`config.mk`:
```
export PLATFORM = ihp-sg13g2
export DESIGN_NAME = wb_select_stage
export DESIGN_NICKNAME = d
export VERILOG_FILES = /design/src/rtl/wb_pkg.sv /design/src/rtl/wb_load_align.sv /design/src/rtl/wb_select_stage.sv
export SDC_FILE = /design/constraint.sdc
export NUM_CORES = 1
export LEC_CHECK = 0
export BUFFER_PORTS_ARGS = -buffer_cell sg13g2_buf_2
export CAP_MARGIN = 20
export CORE_ASPECT_RATIO = 1.5
export CORE_MARGIN = 18
export CORE_UTILIZATION = 54
export CTS_CLUSTER_SIZE = 6
export DETAILED_ROUTE_END_ITERATION = 10
export PLACE_DENSITY = 0.92
export SETUP_SLACK_MARGIN = 0.3
export SYNTH_ARGS = -nofsm -noshare
export SYNTH_HDL_FRONTEND = slang
export SYNTH_SLANG_ARGS = --single-unit
```
`constraint.sdc`:
```
create_clock -name clk -period 2.1 [get_ports clk]
set_input_delay 0.315 -clock clk [delete_from_list [all_inputs] [get_ports clk]]
set_output_delay 0.315 -clock clk [all_outputs]
set_load 0.005 [all_outputs]
```
`src/rtl/wb_pkg.sv`:
```
// Shared types and decode helpers for the writeback select stage.
package wb_pkg;

    localparam int WB_SEL_W = 3;
    localparam int LD_F3_W  = 3;
    localparam int OFS_W    = 2;

    typedef enum logic [WB_SEL_W-1:0] {
        WB_ALU   = 3'b000,
        WB_MEM   = 3'b001,
        WB_AUIPC = 3'b010,
        WB_LUI   = 3'b011,
        WB_LINK  = 3'b101
    } wb_sel_e;

    typedef enum logic [LD_F3_W-1:0] {
        LD_LB  = 3'b000,
        LD_LH  = 3'b001,
        LD_LW  = 3'b010,
        LD_LBU = 3'b100,
        LD_LHU = 3'b101
    } ld_funct3_e;

    typedef enum logic [1:0] {
        IDLE     = 2'b00,
        WAIT_MEM = 2'b01,
        DRAIN    = 2'b10
    } wb_state_e;

    // True when the load funct3 encodes a supported load width.
    function automatic logic ld_funct3_legal(input logic [LD_F3_W-1:0] f3);
        logic ok;
        case (f3)
            LD_LB, LD_LH, LD_LW, LD_LBU, LD_LHU: ok = 1'b1;
            default:                             ok = 1'b0;
        endcase
        return ok;
    endfunction

    // True when a legal load would straddle the 32-bit word.
    function automatic logic ld_misaligned(input logic [LD_F3_W-1:0] f3,
                                           input logic [OFS_W-1:0]   ofs);
        logic mis;
        case (f3)
            LD_LH, LD_LHU: mis = (ofs == 2'b11);
            LD_LW:         mis = (ofs != 2'b00);
            default:       mis = 1'b0;
        endcase
        return mis;
    endfunction

endpackage

```
`src/rtl/wb_load_align.sv`:
```
// Load data aligner: picks the addressed byte/halfword lane out of the
// memory word and sign- or zero-extends it to the datapath width.
module wb_load_align
    import wb_pkg::*;
#(
    parameter int XLEN = 32
) (
    input  logic [XLEN-1:0]    rdata,
    input  logic [LD_F3_W-1:0] funct3,
    input  logic [OFS_W-1:0]   ofs,
    output logic [XLEN-1:0]    data
);

    logic [15:0] lane_s;

    // Shift the addressed lane to bit 0 and extend according to the load type.
    always_comb begin
        lane_s = 16'(rdata >> {ofs, 3'b000});
        data   = {XLEN{1'b0}};
        case (funct3)
            LD_LB: begin
                data      = {XLEN{lane_s[7]}};
                data[7:0] = lane_s[7:0];
            end
            LD_LH: begin
                data       = {XLEN{lane_s[15]}};
                data[15:0] = lane_s[15:0];
            end
            LD_LW: begin
                // Word loads always use the low word; on 64-bit cores bit 31 extends.
                data       = {XLEN{rdata[31]}};
                data[31:0] = rdata[31:0];
            end
            LD_LBU: begin
                data[7:0] = lane_s[7:0];
            end
            LD_LHU: begin
                data[15:0] = lane_s[15:0];
            end
            default: begin
                data = {XLEN{1'b0}};
            end
        endcase
    end

endmodule

```
`src/rtl/wb_select_stage.sv`:
```
// Writeback select stage: retires one instruction from MEM, chooses the
// register-file write data, waits for load responses and drives the
// register-file write port with registered outputs.
module wb_select_stage
    import wb_pkg::*;
#(
    parameter int XLEN       = 32,
    parameter int REG_ADDR_W = 5
) (
    input  logic                  clk,
    input  logic                  rst,
    input  logic                  in_valid,
    output logic                  in_ready,
    input  logic [WB_SEL_W-1:0]   wb_sel,
    input  logic [LD_F3_W-1:0]    ld_funct3,
    input  logic [OFS_W-1:0]      byte_ofs,
    input  logic [REG_ADDR_W-1:0] rd_addr,
    input  logic                  rd_we,
    input  logic [XLEN-1:0]       alu_out,
    input  logic [XLEN-1:0]       pc_imm,
    input  logic [XLEN-1:0]       pc_4,
    input  logic [XLEN-1:0]       imm,
    input  logic                  mem_rvalid,
    input  logic [XLEN-1:0]       mem_rdata,
    input  logic                  flush,
    output logic                  reg_we,
    output logic [REG_ADDR_W-1:0] reg_waddr,
    output logic [XLEN-1:0]       reg_write,
    output logic                  exc_sel,
    output logic                  exc_misalign
);

    wb_state_e state_r, state_nxt_s;

    // Load context captured at accept and consumed when the response arrives.
    logic [REG_ADDR_W-1:0] ld_rd_r;
    logic [LD_F3_W-1:0]    ld_funct3_r;
    logic [OFS_W-1:0]      ld_ofs_r;
    logic                  ld_rd_we_r;
    logic                  ld_latch_s;

    logic                  reg_we_r, reg_we_nxt_s;
    logic [REG_ADDR_W-1:0] reg_waddr_r, reg_waddr_nxt_s;
    logic [XLEN-1:0]       reg_write_r, reg_write_nxt_s;
    logic                  exc_sel_r, exc_sel_nxt_s;
    logic                  exc_mis_r, exc_mis_nxt_s;

    logic                  accept_s;
    logic                  sel_legal_s;
    logic                  is_load_s;
    logic [XLEN-1:0]       sel_data_s;
    logic [XLEN-1:0]       aligned_s;

    wb_load_align #(
        .XLEN (XLEN)
    ) u_align (
        .rdata  (mem_rdata),
        .funct3 (ld_funct3_r),
        .ofs    (ld_ofs_r),
        .data   (aligned_s)
    );

    // Non-load source mux and legality of the select code.
    always_comb begin
        sel_data_s  = {XLEN{1'b0}};
        sel_legal_s = 1'b1;
        case (wb_sel)
            WB_ALU:   sel_data_s = alu_out;
            WB_MEM:   sel_data_s = {XLEN{1'b0}};
            WB_AUIPC: sel_data_s = pc_imm;
            WB_LUI:   sel_data_s = imm;
            WB_LINK:  sel_data_s = pc_4;
            default:  sel_legal_s = 1'b0;
        endcase
    end

    // Next-state and next-output logic; rd=x0 and rd_we=0 never produce a write.
    always_comb begin
        accept_s        = in_valid & (state_r == IDLE) & ~flush;
        is_load_s       = (wb_sel == WB_MEM);
        state_nxt_s     = state_r;
        ld_latch_s      = 1'b0;
        reg_we_nxt_s    = 1'b0;
        reg_waddr_nxt_s = reg_waddr_r;
        reg_write_nxt_s = reg_write_r;
        exc_sel_nxt_s   = 1'b0;
        exc_mis_nxt_s   = 1'b0;
        case (state_r)
            IDLE: begin
                if (accept_s) begin
                    if (!sel_legal_s) begin
                        exc_sel_nxt_s = 1'b1;
                    end else if (is_load_s) begin
                        if (!ld_funct3_legal(ld_funct3)) begin
                            exc_sel_nxt_s = 1'b1;
                        end else if (ld_misaligned(ld_funct3, byte_ofs)) begin
                            exc_mis_nxt_s = 1'b1;
                        end else begin
                            state_nxt_s = WAIT_MEM;
                            ld_latch_s  = 1'b1;
                        end
                    end else if (rd_we && (rd_addr != {REG_ADDR_W{1'b0}})) begin
                        reg_we_nxt_s    = 1'b1;
                        reg_waddr_nxt_s = rd_addr;
                        reg_write_nxt_s = sel_data_s;
                    end else begin
                        reg_we_nxt_s = 1'b0;
                    end
                end else begin
                    state_nxt_s = IDLE;
                end
            end
            WAIT_MEM: begin
                if (flush) begin
                    // A response arriving with the flush is simply dropped.
                    state_nxt_s = mem_rvalid ? IDLE : DRAIN;
                end else if (mem_rvalid) begin
                    state_nxt_s = IDLE;
                    if (ld_rd_we_r && (ld_rd_r != {REG_ADDR_W{1'b0}})) begin
                        reg_we_nxt_s    = 1'b1;
                        reg_waddr_nxt_s = ld_rd_r;
                        reg_write_nxt_s = aligned_s;
                    end else begin
                        reg_we_nxt_s = 1'b0;
                    end
                end else begin
                    state_nxt_s = WAIT_MEM;
                end
            end
            DRAIN: begin
                if (mem_rvalid) begin
                    state_nxt_s = IDLE;
                end else begin
                    state_nxt_s = DRAIN;
                end
            end
            default: begin
                state_nxt_s = IDLE;
            end
        endcase
    end

    // FSM state register.
    always_ff @(posedge clk) begin
        if (rst) begin
            state_r <= IDLE;
        end else begin
            state_r <= state_nxt_s;
        end
    end

    // Load context capture at the accepting edge.
    always_ff @(posedge clk) begin
        if (rst) begin
            ld_rd_r     <= {REG_ADDR_W{1'b0}};
            ld_funct3_r <= 3'b000;
            ld_ofs_r    <= 2'b00;
            ld_rd_we_r  <= 1'b0;
        end else if (ld_latch_s) begin
            ld_rd_r     <= rd_addr;
            ld_funct3_r <= ld_funct3;
            ld_ofs_r    <= byte_ofs;
            ld_rd_we_r  <= rd_we;
        end else begin
            ld_rd_r     <= ld_rd_r;
            ld_funct3_r <= ld_funct3_r;
            ld_ofs_r    <= ld_ofs_r;
            ld_rd_we_r  <= ld_rd_we_r;
        end
    end

    // Registered write port and exception pulses.
    always_ff @(posedge clk) begin
        if (rst) begin
            reg_we_r    <= 1'b0;
            reg_waddr_r <= {REG_ADDR_W{1'b0}};
            reg_write_r <= {XLEN{1'b0}};
            exc_sel_r   <= 1'b0;
            exc_mis_r   <= 1'b0;
        end else begin
            reg_we_r    <= reg_we_nxt_s;
            reg_waddr_r <= reg_waddr_nxt_s;
            reg_write_r <= reg_write_nxt_s;
            exc_sel_r   <= exc_sel_nxt_s;
            exc_mis_r   <= exc_mis_nxt_s;
        end
    end

    assign in_ready     = (state_r == IDLE);
    assign reg_we       = reg_we_r;
    assign reg_waddr    = reg_waddr_r;
    assign reg_write    = reg_write_r;
    assign exc_sel      = exc_sel_r;
    assign exc_misalign = exc_mis_r;

endmodule
```
==> results.md, run 1 <==
- Vias in the first global route: 5,120
- Combinational power share: 16.0%
- # DRC: 0
- CTS tree: built
- N_diodes: 0
- Worst hold path class: in2reg
- Max Cap Viol: 0
- Synth Warn #: 1
- Metal4 WL: 3504 um
- Post-synth top cells: a21oi_1, nand2_1, dfrbpq_1, o21ai_1
- Well tap count: 0
- Internal: 1.881 mW
- Yosys cell types: 33
- Avg WL per Cell: 30.78 um
- DR vias: 5,578
- Net Switching: 0.4458 mW
- Finished Cell Area: 0.01018 sq mm
- Die height: 181.6 um
- Setup_tns: 0 ns
- DP Area: 0.009950 sq mm
- Synth Flop Type: dfrbpq_1
- Fin. max-slew vios: 0
- Nets: 1,033
- Initial antenna violation count: 0
- R2R cell count: 7
- Setup violations, final: 0
- Leakage power: 280.5 nW
- Clock power share: 24.3%
- GR Util All Layers: 14.79%
- Num CTS Buffers: 9
- Initial DRT Pass Iterations: 7
- Fillcell total: 718
- Maximum vdd ir drop: 2.415 mV
- Vias per Instance: 6.524
- Syn_area_per_cell: 13.48 sq um
- Routed Antenna Nets: 0
- IO Pins: 220
- Core Region: 0.01386 sq mm
- Metal3 WL: 9110 um
- Pins over their fanout limit: 0
- Grt ovf: 0
- GP Congestion: 0.5768
- Sequential Power Share: 59.7%
- Top cells by area, synth: dfrbpq_1, a21oi_1, nand2_1
- DRT iter0 DRCs: 728
- Pwr/cell area: 228.6 mW/mm^2
- Initial Util: 55.07%
- Transition time of the tightest slew-check pin: 0.4016 ns
- Setup CP Type: in2reg
- Status: completed
- RSZ-0062 raised after global routing: no
- Area Overhead vs Synth: 33.40%
- Row count: 38
- H-tree depth: 3
- Worst-path fanout max: 8
- Min cycle time layout: 1.716 ns
- Clock Latency Late Sink: 0.18 ns
- Fin crit share: 81.70%
- Synthesized area: 0.007631 sq mm
- Final hold vios: 0
- Share of cells above drive strength 1: 28.65%
- DPL Wire Length: 23,030 um
- Wire length of the first global-routing pass: 38,440 um
- Storage element area: 0.002596 sq mm
- Drt total wl: 26,320 um
- CTS max path bufs: 2
- Metal2 WL: 13,680 um
- CP endpoint kind: flip-flop
- Worst Path Required: 2.15 ns
- Die Footprint: 0.02416 sq mm
- Worst Setup Start Kind: input port
- CP arrival: 1.76 ns
- Synthesis-stage register bit count: 53
- Clk_skew: 0.002480 ns
- F_max: 582.9 MHz
- Biggest area consumer among synthesized cells: dfrbpq_1
- Multi-input combinational cell area: 0.004418 sq mm
- Syn Inst Count: 566
- Hold Path Depth: 2
- I/O Buffers: 219
- Sequential-to-total area share from yosys stat: 34.03%
- Sw Share: 19.15%
- Root buffer cell: buf_8
- Die X-Extent: 133.1 um
- Most frequent cell after synthesis: a21oi_1
- Worst rel slew slack: 83.98%
- Clk pin slew, worst setup/hold paths: 0.03 ns
- Post-synth top area share: 34.03%
- Num Clock Sinks: 53
- Largest net degree at the start of global routing: 9
-- critical path, cell delays in order --
cell	delay, ns
buf_2	0.11
buf_2	0.14
buf_1	0.16
and2_1	0.20
buf_1	0.19
buf_2	0.17
a22oi_1	0.10
o21ai_1	0.17
nand3_1	0.12
a21oi_1	0.10
-- area by class of cell --
type / instances / area share, %
clock buffer: 9 / 2.085
clock inverter: 3 / 0.1604
inverter: 14 / 0.7664
multi-input combinational: 440 / 43.40
sequential: 53 / 25.50
tie: 53 / 3.778
timing repair buffer: 283 / 24.31
-- placed cells by master (no fill, tap or decap), types with 2 or more instances in the layout --
| master | n |
|---|---|
| buf_2 | 223 |
| dfrbpq_1 | 53 |
| a21o_1 | 2 |
| mux2_1 | 35 |
| a21oi_2 | 7 |
| nand2b_1 | 16 |
| a21oi_1 | 96 |
| nor2b_1 | 16 |
| nor4_1 | 3 |
| a221oi_1 | 21 |
| buf_8 | 10 |
| or3_1 | 9 |
| nor2_2 | 2 |
| o21ai_1 | 46 |
| nand3_1 | 23 |
| a22oi_1 | 35 |
| buf_1 | 59 |
| and2_1 | 7 |
| nor3_1 | 9 |
| nand4_1 | 2 |
| tiehi | 53 |
| inv_1 | 16 |
| nor2_1 | 14 |
| nand2_1 | 90 |
-- worst paths after layout --
kind                                   start  slack (ns)            end
worst min-delay path              mem_rvalid        0.28     state_r[1]
worst max-delay path               wb_sel[1]        0.38  reg_write[25]
worst min register to register  reg_write[5]        0.30   reg_write[5]
worst max register to register   ld_ofs_r[1]        0.46  reg_write[11]
-- stage by stage --
step / total power, mW / worst slack [ns] / utilization, % / hold WS, ns / instances
2_1_floorplan: 1.575 / 0.6980 / - / 0.2808 / 618
3_3_place_gp: 1.752 / 0.3636 / 71.80 / 0.2826 / 843
3_5_place_dp: 1.764 / 0.2316 / 71.80 / 0.2872 / 843
4_1_cts: 2.326 / 0.4152 / 73.45 / 0.2722 / 855
5_1_grt: 2.404 / 0.3282 / 73.46 / 0.2714 / 855
6_report: 2.327 / 0.3843 / 73.46 / 0.2814 / 855
-- logic make-up after synthesis --
logic type / count (synthesis) / share of synthesized area [%]
muxes: 35 / 8.323
xor gates and xnor gates: 2 / 0.3805
DFF: 53 / 34.03
and+or+nand+nor: 196 / 21.66
buffers and inverters: 72 / 7.990
AOI/OAI and AO/OA: 207 / 27.52
other: 1 / 0.09512
-- registers in the layout (all words and copies together), names as in the netlist --
register      count
reg_waddr         5
exc_sel           1
state_r           2
exc_misalign      1
ld_rd_we_r        1
ld_funct3_r       3
ld_ofs_r          2
ld_rd_r           5
reg_we            1
reg_write        32
-- timing repair --
item | CTS | global route
hold buffers | 0 | 0
setup buffers | 0 | 0
setup endpoints to repair | 0 | 4
resized for setup | 0 | 1
-- power by group through the flow --
stage	registers [mW]	logic (mW)	clock network, mW
2_1_floorplan	1.40	0.173	0
3_3_place_gp	1.40	0.350	0
3_5_place_dp	1.40	0.361	0
4_1_cts	1.39	0.362	0.574
5_1_grt	1.39	0.401	0.613
6_report	1.39	0.371	0.566
-- layer usage --
layer   track usage [%]  vias to the layer above  share of wire, %
Metal4            2.934                        6                13
Metal5                0                        -             0.076
Metal1                -                     2591                 -
Metal3            17.55                      423                35
Metal2            41.96                     2558                52
(Power assumes the default switching activity.)
==> inputs of run 2 (changes only) <==
Settings changed: ABC_AREA set to 1, CORE_UTILIZATION 54 to 51, PLACE_DENSITY 0.92 to 0.86.
Clock period 2.1 ns to 1.7 ns, I/O delays scaled along.
==> results.md, run 2 <==
- Status: completed
- Grt ovf: 0 (unchanged)
- Worst rel slew slack: 86.95% (+3.0 points)
- Delay-heaviest family, CP: buffers and inverters
- H-tree depth: 3 (unchanged)
- Most frequent cell after synthesis: nand2_1
- Initial Util: 52.03% (-3.0 points)
- Mux cell area share after synthesis: 0% (-8.3 points)
- GP Congestion: 0.5883 (+2.0%)
- Pins over their fanout limit: 0 (unchanged)
- GR Util All Layers: 11.82% (-3.0 points)
- Post-synth top cells: nand2_1, a21oi_1, o21ai_1, nand3_1, dfrbpq_1
- CTS max path bufs: 2 (unchanged)
- Combinational power share: 16.9% (+0.9 points)
- Hold Buf Count CTS: 0 (unchanged)
- Leakage power: 378.2 nW (+35%)
- Setup CP Type: reg2reg
- Sequential-to-total area share from yosys stat: 30.92% (-3.1 points)
- Slowest stage cell, crit path: buf_1
- Largest net degree at the start of global routing: 9 (unchanged)
- Initial antenna violation count: 0 (unchanged)
- Fin. max-slew vios: 0 (unchanged)
- DP Worst Slack: 0.1568 ns (-0.07471 ns)
- Min cycle time layout: 1.289 ns
- Critical path's largest stage delay: 0.22 ns (+0.02 ns)
- Largest family of logic cells by synthesized area: simple AND/OR/NAND/NOR gates
- Transition time of the tightest slew-check pin: 0.3272 ns (-0.07436 ns)
- Setup violations, final: 0 (unchanged)
- Internal: 2.349 mW (+25%)
- Core Region: 0.01614 sq mm (+16%)
- Num Clock Sinks: 53 (unchanged)
- Synthesized area: 0.008399 sq mm (+10%)
- Simple-gate share of the synthesized area: 31.20% (+9.5 points)
- Well tap count: 0 (unchanged)
- DRT iter0 DRCs: 395 (-46%)
- IO Pins: 220 (unchanged)
- Setup slack after layout: 0.4112 ns (+0.02690 ns)
- Largest register FFs: 32 (unchanged)
- XOR/XNOR Fraction of Synth Area: 0% (-0.38 points)
- CP cell instances: inv_1, nand3_1, o21ai_1, nor2b_2, buf_1, buf_1, nand2_1, a21oi_2
- Clk pin slew, worst setup/hold paths: 0.03 ns (about the same)
- Die X-Extent: 140.8 um (+5.8%)
- Row count: 41 (+7.9%)
- Routed Antenna Nets: 0 (unchanged)
- CTS tree: built
- Clk_skew: 0.003915 ns (+0.001436 ns)
- Max Cap Viol: 0 (unchanged)
- # DRC: 0 (unchanged)
- Vias per Instance: 5.623 (-14%)
- Biggest area consumer among synthesized cells: dfrbpq_1
- Setup_tns: 0 ns (unchanged)
- DR vias: 5,629 (+0.91%)
- Crit-path most repeated cell: buf_1
- Synth Warn #: 1 (unchanged)
- RSZ-0062 raised after global routing: yes
- Sw Share: 20.17% (+1.0 points)
- Nets: 1,179 (+14%)
- Net Switching: 0.5934 mW (+33%)
- Yosys cell types: 29 (-12%)
- Most frequent cells in the layout: buf_2, nand2_1, a21oi_1, o21ai_1, buf_1
- Clock Latency Late Sink: 0.18 ns (about the same)
- CP endpoint kind: flip-flop
- Pwr/cell area: 272.5 mW/mm^2 (+19%)
- Maximum vdd ir drop: 4.048 mV (+68%)
- DPL Wire Length: 20,740 um (-9.9%)
- Final hold vios: 0 (unchanged)
- Sequential Power Share: 59.1% (-0.6 points)
- Area Overhead vs Synth: 28.56%
- Compound-gate portion of the synthesized area: 23.54% (-4.0 points)
- Num CTS Buffers: 9 (unchanged)
- Worst-path fanout max: 8 (unchanged)
- Wire length of the first global-routing pass: 35,490 um (-7.7%)
- Worst hold path class: in2reg
- Clock power share: 24.0% (-0.3 points)
- Worst Path Required: 1.75 ns (-0.40 ns)
- Fin crit share: 75.81%
- Initial DRT Pass Iterations: 5 (-2)
- F_max: 775.9 MHz
- I/O Buffers: 219 (unchanged)
- CP arrival: 1.34 ns (-0.42 ns)
- Root buffer cell: buf_8
- Vias in the first global route: 5,209 (+1.7%)
- Post-synth top area share: 30.92% (-3.1 points)
- Worst Setup Start Kind: flip-flop
- Top cells by area, synth: dfrbpq_1, nand2_1, a21oi_1
- Drt total wl: 24,200 um (-8.0%)
- Share of cells above drive strength 1: 29.37% (+0.72 points)
- Avg WL per Cell: 24.18 um (-21%)
- Critical path buffers and inverters: 3 (-2)
- N_diodes: 0 (unchanged)
- Synthesis-stage register bit count: 53 (unchanged)
- Synth Flop Type: dfrbpq_1
- Syn Inst Count: 688 (+22%)
- Die height: 193.2 um (+6.4%)
- Syn_area_per_cell: 12.21 sq um (-9.5%)
- Die Footprint: 0.02719 sq mm (+13%)
- Commonest non-fill, non-tap cell in the layout: buf_2
==> run 2: changes by cell type in the layout (fill, tap and decap cells not counted), moves of 11 or more <==
cell and change:
a221oi_1 -21, a22oi_1 -18, inv_1 +37, mux2_1 -35, nand2_1 +72, nand2b_1 -15
nand3_1 +36, nor2_1 +30, nor2_2 +11, o21ai_1 +24
==> run 2: cells by family (layout without fill, tap and decap cells) <==
kind of cell / after synthesis / after routing
buffers and inverters: 110 / 371
DFF: 53 / 53
AOI/OAI and AO/OA: 204 / 204
other: 1 / 53
and+or+nand+nor: 320 / 320
==> run 2: metal layers <==
layer | vias up | GRT usage, % | wire (um)
Metal2 | 2478 | 33.48 | 13360
Metal4 | 2 | 0.4484 | 1786
Metal3 | 252 | 15.65 | 9049
Metal1 | 2897 | - | -
Metal5 | - | 0 | 3
==> run 2: cell type report <==
| class | count | area [sq um] |
|---|---|---|
| fill | 935 | 5345 |
| multi-input combinational | 524 | 4601 |
| timing repair buffer | 303 | 2653 |
| sequential | 53 | 2596 |
| tie | 53 | 384.7 |
| inverter | 56 | 333.9 |
| clock buffer | 9 | 212.3 |
| clock inverter | 3 | 16.33 |
==> run 2: metrics by stage <==
stage               std cells  util [%]  total power [mW]  hold slack [ns]  cell area (sq um)
floorplan                 740         -             2.031           0.2657               8776
global placement          987     65.33             2.236           0.2769              10550
detailed placement        987     65.33             2.244           0.2801              10550
CTS                       999     66.74             2.951           0.2141              10770
global route             1001     66.89             3.062           0.2178              10800
finish                   1001     66.89             2.943           0.2266              10800
==> run 2: power by group through the flow <==
stage | clock network (mW) | logic (mW) | registers (mW)
4_1_cts | 0.722 | 0.491 | 1.74
2_1_floorplan | 0 | 0.278 | 1.75
5_1_grt | 0.775 | 0.548 | 1.74
3_3_place_gp | 0 | 0.481 | 1.75
3_5_place_dp | 0 | 0.488 | 1.76
6_report | 0.706 | 0.497 | 1.74
==> run 2: path summary, 6_finish.rpt <==
path | end | cells past startpoint | startpoint | slack, ns
max | reg_write[22] | 8 | ld_rd_r[1] | 0.41
min | state_r[1] | 2 | mem_rvalid | 0.23
max reg2reg | reg_write[22] | 8 | ld_rd_r[1] | 0.41
min reg2reg | ld_rd_we_r | 2 | ld_rd_we_r | 0.29
==> run 2: what timing repair did <==
item | in CTS | in global routing
hold endpoints to repair | 0 | 0
setup buffers | 0 | 2
gates resized for setup | 0 | 3
endpoints found under the setup margin | 0 | 28
